$ cat src/rtl/lc3b_types.sv
// Shared LC-3b cache types: tag width and the cache controller state encoding.
package lc3b_types;

  typedef logic [8:0] cache_tag;

  typedef enum logic [1:0] {
    CHECK     = 2'd0,
    WRITEBACK = 2'd1,
    ALLOCATE  = 2'd2
  } cache_state;

endpackage

$ cat src/rtl/cache_control.sv
// Two-way write-back cache controller: hit handling, victim writeback and line fill.
import lc3b_types::*;

module cache_control (
  input  logic clk,
  input  logic reset,
  input  logic mem_read,
  input  logic mem_write,
  input  logic hit0,
  input  logic hit1,
  input  logic dirty0,
  input  logic dirty1,
  input  logic lru_out,
  input  logic pmem_resp,
  output logic mem_resp,
  output logic pmem_read,
  output logic pmem_write,
  output logic load_data0,
  output logic load_data1,
  output logic load_tag0,
  output logic load_tag1,
  output logic load_valid0,
  output logic load_valid1,
  output logic load_dirty0,
  output logic load_dirty1,
  output logic dirty_in,
  output logic load_lru,
  output logic lru_in,
  output logic data_sel,
  output logic pmem_addr_sel
);

  cache_state state;
  cache_state next_state;
  logic       request;
  logic       victim_dirty;

  assign request      = mem_read | mem_write;
  assign victim_dirty = lru_out ? dirty1 : dirty0;

  // State register; reset returns to CHECK immediately, discarding any miss in progress.
  always_ff @(posedge clk or posedge reset) begin
    if (reset) begin
      state <= CHECK;
    end else begin
      state <= next_state;
    end
  end

  // Next-state and output decode; outputs are forced low while reset is held.
  always_comb begin
    next_state    = state;
    mem_resp      = 1'b0;
    pmem_read     = 1'b0;
    pmem_write    = 1'b0;
    load_data0    = 1'b0;
    load_data1    = 1'b0;
    load_tag0     = 1'b0;
    load_tag1     = 1'b0;
    load_valid0   = 1'b0;
    load_valid1   = 1'b0;
    load_dirty0   = 1'b0;
    load_dirty1   = 1'b0;
    dirty_in      = 1'b0;
    load_lru      = 1'b0;
    lru_in        = 1'b0;
    data_sel      = 1'b0;
    pmem_addr_sel = 1'b0;

    if (reset) begin
      next_state = CHECK;
    end else begin
      case (state)
        CHECK: begin
          if (request && (hit0 || hit1)) begin
            mem_resp = 1'b1;
            load_lru = 1'b1;
            lru_in   = hit0 ? 1'b1 : 1'b0;
            // A write (including read+write) merges CPU data and marks the line dirty.
            if (mem_write) begin
              dirty_in    = 1'b1;
              data_sel    = 1'b0;
              load_data0  = hit0;
              load_dirty0 = hit0;
              load_data1  = ~hit0;
              load_dirty1 = ~hit0;
            end else begin
              dirty_in = 1'b0;
            end
          end else if (request) begin
            next_state = victim_dirty ? WRITEBACK : ALLOCATE;
          end else begin
            next_state = CHECK;
          end
        end
        WRITEBACK: begin
          pmem_write    = 1'b1;
          pmem_addr_sel = 1'b1;
          if (pmem_resp) begin
            next_state = ALLOCATE;
          end else begin
            next_state = WRITEBACK;
          end
        end
        ALLOCATE: begin
          pmem_read = 1'b1;
          if (pmem_resp) begin
            data_sel    = 1'b1;
            dirty_in    = 1'b0;
            load_data0  = ~lru_out;
            load_tag0   = ~lru_out;
            load_valid0 = ~lru_out;
            load_dirty0 = ~lru_out;
            load_data1  = lru_out;
            load_tag1   = lru_out;
            load_valid1 = lru_out;
            load_dirty1 = lru_out;
            next_state  = CHECK;
          end else begin
            next_state = ALLOCATE;
          end
        end
        default: begin
          next_state = CHECK;
        end
      endcase
    end
  end

endmodule

$ cat config.mk
export PLATFORM = asap7
export DESIGN_NAME = cache_control
export DESIGN_NICKNAME = d
export VERILOG_FILES = /design/src/rtl/lc3b_types.sv /design/src/rtl/cache_control.sv
export SDC_FILE = /design/constraint.sdc
export NUM_CORES = 1
export LEC_CHECK = 0
export ABC_AREA = 0
export BUFFER_PORTS_ARGS = -buffer_cell BUFx2_ASAP7_75t_R
export CORE_AREA = 1 1 5.1 5.3
export CORNER = BC
export CTS_CLUSTER_DIAMETER = 5
export DETAILED_ROUTE_END_ITERATION = 16
export DIE_AREA = 0 0 6.1 6.3
export PLACE_DENSITY = 0.62
export SETUP_SLACK_MARGIN = 30.0
export SYNTH_ARGS = -nofsm -noshare
export SYNTH_HDL_FRONTEND = slang
export SYNTH_SLANG_ARGS = --single-unit
$ cat constraint.sdc
# times in ps, capacitances in fF
create_clock -name clk -period 264 [get_ports clk]
set_input_delay 13.2 -clock clk [delete_from_list [all_inputs] [get_ports clk]]
set_output_delay 13.2 -clock clk [all_outputs]
set_load 10 [all_outputs]
== After elaboration in Yosys (flattened, before gate mapping) ==
Index checks and enable logic that the tools add are counted.

* Flip-flop bits (word level): 2
* Bits of input ports: 10
* Output and inout port bits: 16
* Word-level logic and storage cells: 50

* Equal/unequal tests: 3
* Muxes and demuxes: 40
* Bitwise operators: 3
* Reductions and logical operators: 3

{| class="wikitable"
|+ Operator list
! kind !! count
|-
| two-way mux 1 bit || 31
|-
| two-way mux 2 bit || 6
|-
| one-hot mux 2 bit (3 select lines) || 1
|-
| one-hot mux 1 bit (2 select lines) || 2
|-
| inequality test 3 bit (second input constant) || 1
|-
| == test 2 x 1 -> 1 bit (second input constant) || 1
|-
| == test 2 bit (second input constant) || 1
|-
| zero test 2 bit || 1
|-
| inverter 1 bit || 2
|-
| logical AND 1 bit || 1
|-
| logical OR 1 bit || 1
|-
| bitwise OR 1 bit || 1
|}

== Logic depth before layout (Yosys ltp) ==
Gate-level depths: netlist of run 1.

* Depth in word-level cells: 6
* Depth in mapped cells: 5
* Mapped depth without buffers: 4

== Worst setup path before layout of run 1 ==
OpenSTA, ideal clock, no wires.

* Path type: register to output
* Start: register state[1]
* End: output load_dirty0
* Data arrival time: 194.9 ps
* Data required time: 250.8 ps
* Slack: 55.9 ps
* Cell stages (with the launch flop): 6
* Buffers on the path: 2
* Path through: DFFASRHQNx1 > INVx1 > AND4x1 > BUFx3 > AO32x1 > BUFx2

* Longest elaborated chain between the ends: 3
* Elaborated cells on any way between the ends: 4
* Classes of those cells: 1 x eq/ne; 2 x mux; 1 x reduce/logical

{| class="wikitable"
|+ RTL lines
! element !! line !! text
|-
| start: declaration || cache_control.sv:33 || <nowiki>cache_state state;</nowiki>
|-
| start signal: assignment || cache_control.sv:46 || <nowiki>state <= next_state;</nowiki>
|-
| == test 2 bit / zero test 2 bit (equally long branches) || - ||
|-
| one-hot mux 1 bit (2 select lines) * || - ||
|-
| two-way mux 1 bit * || - ||
|-
| end: declaration || cache_control.sv:24 || <nowiki>output logic load_dirty0,</nowiki>
|}

Mark *: on every way between the ends. The rest lies on a longest branch, timed or not.

== Final worst setup path of run 1 ==
* Start: register state[0]
* End: output load_data1

* Longest elaborated chain between the ends: 3
* Elaborated cells on any way between the ends: 4
* Classes of those cells: 1 x eq/ne; 2 x mux; 1 x reduce/logical

{| class="wikitable"
|+ RTL lines
! element !! line !! text
|-
| == test 2 bit / zero test 2 bit (equally long branches) || cache_control.sv:73 || <nowiki>case (state)</nowiki>
|-
| one-hot mux 1 bit (2 select lines) * || cache_control.sv:73 ||
|-
| two-way mux 1 bit * || cache_control.sv:70 || <nowiki>if (reset) begin</nowiki>
|-
| end: declaration || cache_control.sv:19 || <nowiki>output logic load_data1,</nowiki>
|}

Marks and branches as above.

==> impl_metrics.json, run 1 <==
{
  "crit_family": "compound AO/OA/AOI/OAI gates",
  "route.detailed.drc": 0,
  "syn_inst": 40,
  "grt_pass1_vias": 416,
  "fp.dieArea_um2": 38.4,
  "ys.flop_type": "DFFASRHQNx1",
  "max_stage_delay_ps": 55,
  "htreeDepth": 1,
  "yosysSeqAreaShare": 0.192,
  "wl_um": 111,
  "ctsLongestPathBuffers": 2,
  "leakage_nw": 3.46,
  "vias": 448,
  "worst-path-max-fanout": 7,
  "rsz0062_at_grt": "no",
  "max_freq_mhz": 4910,
  "n_antenna_cell": 0,
  "regMostFlops": "state",
  "synth_top_area_share": 0.192,
  "gp_congestion": 0.458,
  "crit_arrival_ps": 191,
  "ant_nets": 0,
  "criticalPathCategory": "flip-flop to primary output",
  "r2r_start": "state[0]$_DFFE_PP0P_",
  "grt_overflow_total": 0,
  "period_minus_slack_ps": 204,
  "maxCapViolCount": 0,
  "hold_path.class": "input port to async pin",
  "area_growth_syn_to_layout_pct": 63.5,
  "wl_per_cell_um": 1.19,
  "synthArstFlopShare": 1.00,
  "cts-buffers-inserted": 3,
  "fin_skew_ps": 0.583,
  "wl_m3_um": 46,
  "yosysTopAreaCell": "DFFASRHQNx1",
  "tns_ps": 0,
  "synth.avg_cell_area_um2": 0.0988,
  "grt_start_max_net_pins": 10,
  "irDropWorstVdd_mv": 1.96,
  "grt.total_usage": 0.0346,
  "clock_latency_ps": 24,
  "fin_crit_sh": 0.772,
  "core_region_area_um2": 16.4,
  "io_buffers": 25,
  "worst_pin_slew_ps": 43.2,
  "largest_registers": "state x2",
  "finalSetupViolations": 0,
  "synth_common_cells": "BUFx2 (6), AND2x2 (5), AND3x1 (5), INVx1 (5)",
  "floorplan.initialDensity": 0.241,
  "ys_warn_count": 1,
  "rr_worst_depth": 4,
  "startpoint_type": "flip-flop",
  "slew_viol_final": 0,
  "fin_util": 0.394,
  "clockRootBuffer": "BUFx2",
  "outcome": "completed",
  "wl_m2_um": 38,
  "synth_cell_types": 16,
  "die_x_um": 6.10,
  "io_pins": 26,
  "power_density_nw_per_um2": 11400,
  "yosysMostFrequentCell": "BUFx2",
  "ys_seq_elements": 2,
  "cp_slowest_cell": "DFFASRHQNx1",
  "cts.clk_slew.worst_paths_ps": 5,
  "path_buf_inv": 1,
  "cp-end-kind": "primary output",
  "row_count": 15,
  "crit_required_ps": 251,
  "nFillCells": 107,
  "hold_violations": 0,
  "multiInputGateArea_um2": 2.33,
  "cts_tree": "done",
  "largest_reg_flops": 2,
  "drt-initial-drc-count": 6,
  "syn_area_um2": 3.95,
  "grt_pass1_wl_um": 173,
  "hpwl_um": 95.9,
  "r2r-end": "state[1]$_DFFE_PP0P_",
  "drt-vias-per-instance": 4.82,
  "r2r_setup_slack_ps": 100,
  "clkSinkCount": 2,
  "max_slew_margin": 0.865,
  "worstPathCellList": "OA211x2 > OA21x2 > AO32x1 > BUFx2",
  "final-seq-area_um2": 0.758,
  "firstDrtPassIters": 2,
  "die_h_um": 6.30,
  "synth_area_leaders": "DFFASRHQNx1 (19%), AND2x2 (11%), AND3x1 (11%), BUFx2 (11%), AO32x1 (8.9%)",
  "drive_gt1_frac": 0.619,
  "nets": 75,
  "wl_m4_um": 22
}
cell type report:
| cell class | count | area share |
|---|---|---|
| tap | 30 | 0.135 |
| tie | 2 | 0.0135 |
| clock buffer | 3 | 0.0339 |
| inverter | 6 | 0.0451 |
| sequential | 2 | 0.117 |
| multi-input combinational | 24 | 0.361 |
| timing repair buffer | 26 | 0.293 |
how the worst max path moves through the flow:
stage          slack [ps]  cells after the start           to                  from
2_1_floorplan          56                      5  load_dirty0  state[1]$_DFFE_PP0P_
3_3_place_gp           89                      4   load_data1  state[0]$_DFFE_PP0P_
3_5_place_dp           86                      4  load_dirty1  state[0]$_DFFE_PP0P_
4_1_cts                60                      4  load_dirty1  state[0]$_DFFE_PP0P_
5_1_grt                56                      4  load_dirty1  state[0]$_DFFE_PP0P_
6_report               60                      4   load_data1  state[0]$_DFFE_PP0P_
cell usage in the layout (no fill, tap or decap):
master / count
BUFx2: 29
AND2x2: 5
INVx1: 5
AND3x1: 5
AO32x1: 3
NOR2x1: 3
OA211x2: 2
AO21x1: 2
DFFASRHQNx1: 2
TIEHIx1: 2
INVx3: 1
OA21x2: 1
OR3x1: 1
NOR2x2: 1
AND4x1: 1
timing repair:
action | in CTS | in global routing
endpoints found under the hold margin | 2 | 0
setup buffers | 0 | 0
hold buffers | 1 | 0
gates resized for setup | 0 | 0
endpoints found under the setup margin | 0 | 0
report_power, final:
part           leakage (nW)  internal (mW)  total (mW)  switching [mW]
registers             0.208        0.00875      0.0104         0.00165
clock network         0.130         0.0148      0.0206         0.00576
logic                  3.12         0.0149      0.0426          0.0277
routing by layer:
layer  global-route usage  share of wire  up-vias
M1                      -              -      174
M2                 0.0777           0.34      231
M3                 0.0578           0.41       34
M4                 0.0206           0.20        9
M5                 0.0163          0.036        0
M6                      0              0        0
M7                      0              0        -
worst register-to-register path, stage by stage (launching register included):
cell and delay (ps):
DFFASRHQNx1 55, OA211x2 41, OA21x2 19, OR3x1 27, NOR2x2 8
per-stage QoR:
step           hold WS [ps]  cells  area [um^2]  setup slack (ps)  power, mW
6_report               6.75     93         6.46              60.3     0.0736
3_5_place_dp           21.3     89         6.17              85.9     0.0529
3_3_place_gp           21.4     89         6.17              89.2     0.0528
4_1_cts                6.46     93         6.46              60.4     0.0741
2_1_floorplan         0.158     41         3.99              55.9     0.0438
5_1_grt                7.54     93         6.46              55.6     0.0758
logic make-up after synthesis:
logic type | share of synthesized area
and+or+nand+nor | 0.373
buffers and inverters | 0.207
AOI/OAI and AO/OA | 0.218
DFF | 0.192
other | 0.0111
Power figures use the tool's default switching activity.
==> inputs of run 2 (changes only) <==
ABC_AREA = 1   (was 0)
PLACE_DENSITY = 0.74   (was 0.62)
clock period = 210 ps   (was 264 ps; I/O delays follow)
==> run 2 against run 1 <==
  * Highest routed layer unchanged
  * Sequential power increased by 17%
  * Area after synthesis grew 45%
  * Clock-buffer cell count unchanged
  * Clock power rose by 27%
  * Global-route usage increased by 0.87 points
  * Clock skew shrank 0.073 ps
  * Largest power group unchanged
  * Non-clock buffer count is 7 higher
  * Largest cell class unchanged
  * Combinational power increased by 64%
  * Total power increased by 47%
  * First-iteration DRC count decreased by 17%
  * Register-to-register slack got worse by 44 ps
==> impl_metrics.json, run 2 <==
{
  "outcome": "completed",
  "power_frac_comb": 0.646,
  "syn_inst": 57,
  "io_buffers": 25,
  "switching_share": 0.493,
  "hold_violations": 0,
  "leakage_nw": 6.14,
  "rsz0062_at_grt": "yes",
  "p_int_mw": 0.0549,
  "hold_path.class": "input port to async pin",
  "drive_gt1_frac": 0.605,
  "gp_congestion": 0.457,
  "clock_power_share": 0.241,
  "stdcell_count": 116,
  "crit_arrival_ps": 166,
  "power_density_nw_per_um2": 11600,
  "clkSinkCount": 2,
  "nets": 98,
  "slew_viol_final": 0,
  "firstDrtPassIters": 2,
  "grt_start_max_net_pins": 7,
  "cp-end-kind": "primary output",
  "htreeDepth": 1,
  "synth_common_cells": "INVx1 (10), NAND2x1 (10), NOR2x1 (8)",
  "tns_ps": 0,
  "final_common_cell": "BUFx2",
  "drt-initial-drc-count": 5,
  "largest_registers": "state x2",
  "grt_overflow_total": 0,
  "ys_seq_elements": 2,
  "io_pins": 26,
  "crit_required_ps": 200,
  "maxCapViolCount": 0,
  "core_region_area_um2": 16.4,
  "row_count": 15,
  "startpoint_type": "flip-flop",
  "grt_pass1_vias": 516,
  "ctsLongestPathBuffers": 2,
  "largest_reg_flops": 2,
  "fin_skew_ps": 0.510,
  "synth_comb_area_leader": "simple AND/OR/NAND/NOR gates",
  "cp_slowest_cell": "DFFASRHQNx1",
  "synth_area_leaders": "NAND2x1 (15%), DFFASRHQNx1 (13%), NOR2x1 (12%), BUFx2 (8.9%), INVx1 (7.6%)",
  "nFillCells": 101,
  "irDropWorstVdd_mv": 2.46,
  "ys_warn_count": 1,
  "max_freq_mhz": 5680,
  "p_switching_mw": 0.0534,
  "cts_tree": "done",
  "criticalPathCategory": "flip-flop to primary output",
  "die_x_um": 6.10,
  "synth.avg_cell_area_um2": 0.101,
  "hold_slack_ps": 9.75,
  "synth_top_area_share": 0.152,
  "crit_family": "flip-flops",
  "wl_um": 121,
  "fin_crit_sh": 0.839,
  "cts-buffers-inserted": 3,
  "regMostFlops": "state",
  "period_minus_slack_ps": 176,
  "dp_cells": 105,
  "vias": 506,
  "synthArstFlopShare": 1.00,
  "hpwl_um": 103,
  "yosysTopAreaCell": "NAND2x1",
  "synth_xor_area_frac": 0,
  "cts.clk_slew.worst_paths_ps": 5,
  "path_buf_inv": 2,
  "n_antenna_cell": 0,
  "grt_pass1_wl_um": 204,
  "synth_cell_types": 18,
  "wl_per_cell_um": 1.04,
  "yosysSeqAreaShare": 0.132,
  "syn_area_um2": 5.75,
  "grt.total_usage": 0.0433,
  "final_cell_mix": "BUFx2 (19), BUFx3 (14), NOR2x1 (7), INVx1 (7), NAND2x1 (7)",
  "multiInputGateArea_um2": 3.99,
  "worst_pin_slew_ps": 42.3,
  "clock_latency_ps": 24,
  "clockRootBuffer": "BUFx2",
  "synthAdderAreaFrac": 0,
  "area_growth_syn_to_layout_pct": 62.4,
  "wl_m3_um": 64,
  "ys.flop_type": "DFFASRHQNx1",
  "synth-compound-area-share": 0.102,
  "max_slew_margin": 0.868,
  "worst-path-max-fanout": 3,
  "synth-simple-area-share": 0.553,
  "sequentialPowerShare": 0.113,
  "max_stage_delay_ps": 52,
  "wl_m4_um": 13,
  "die_h_um": 6.30,
  "fp.dieArea_um2": 38.4,
  "finalSetupViolations": 0,
  "worstPathCellList": "INVx2 > NAND2x1 > NOR2x2 > NAND2x2 > OAI21x1 > BUFx6f",
  "wl_m2_um": 34,
  "final-seq-area_um2": 0.758,
  "route.detailed.drc": 0,
  "drt-vias-per-instance": 4.36,
  "ant_nets": 0,
  "floorplan.initialDensity": 0.350
}
## run 2: routing by layer
metal | share of wire | vias up | global-route usage
M6 | 0 | 0 | 0
M2 | 0.28 | 242 | 0.0727
M1 | - | 217 | -
M7 | 0 | - | 0
M3 | 0.53 | 31 | 0.0879
M4 | 0.11 | 16 | 0.0218
M5 | 0.074 | 0 | 0.0294
## run 2: path summary, 6_finish.rpt
| path | depth (start not counted) | slack (ps) | start | to |
|---|---|---|---|---|
| min in group clk | 4 | 15 | reset | state[1]$_DFFE_PP0P_ |
| setup / recovery | 6 | 34 | state[1]$_DFFE_PP0P_ | load_dirty1 |
| hold / removal | 3 | 10 | reset | state[1]$_DFFE_PP0P_ |
| hold reg to reg | 4 | 70 | state[1]$_DFFE_PP0P_ | state[0]$_DFFE_PP0P_ |
| setup reg to reg | 6 | 56 | state[0]$_DFFE_PP0P_ | state[0]$_DFFE_PP0P_ |
| max in group asynchronous | 3 | 185 | reset | state[0]$_DFFE_PP0P_ |
## run 2: kinds of logic after synthesis
group,after synthesis
and+or+nand+nor,30
buffers and inverters,19
AOI/OAI and AO/OA,5
DFF,2
other,1
## run 2: layout make-up
cell class,instances,area share
Multi-Input combinational cell,35,0.428
Timing Repair Buffer,33,0.303
Tap cell,30,0.0938
Sequential cell,2,0.0812
Inverter,11,0.0609
Clock buffer,3,0.0234
Tie cell,2,0.00938
## run 2: tightest hold or removal path, delay by kind of cell
family / cells / cell delay (ps)
buffers and inverters: 3 / 41
## run 2: stage by stage
step / util / setup WS (ps) / area (um^2) / total power, mW
floorplan: - / 18.2 / 6.14 / 0.0628
global placement: 0.491 / 41.2 / 8.05 / 0.0712
detailed placement: 0.491 / 37.5 / 8.05 / 0.0717
CTS: 0.546 / 29.5 / 8.95 / 0.106
global route: 0.569 / 27.7 / 9.33 / 0.112
finish: 0.569 / 33.9 / 9.33 / 0.108
## run 2: power groups by stage
stage	Clock, mW	Sequential, mW	Combinational [mW]
detailed placement	0	0.0132	0.0585
global route	0.0273	0.0123	0.0725
floorplan	0	0.0120	0.0508
CTS	0.0267	0.0122	0.0669
global placement	0	0.0132	0.0581
finish	0.0261	0.0122	0.0700
## run 2: timing repair
item | CTS | global route
resized for setup | 6 | 11
hold buffers | 1 | 0
setup buffers | 6 | 1
setup endpoints to repair | 12 | 10
gates cloned | 0 | 0
hold endpoints to repair | 2 | 0
pin swaps | 3 | 4
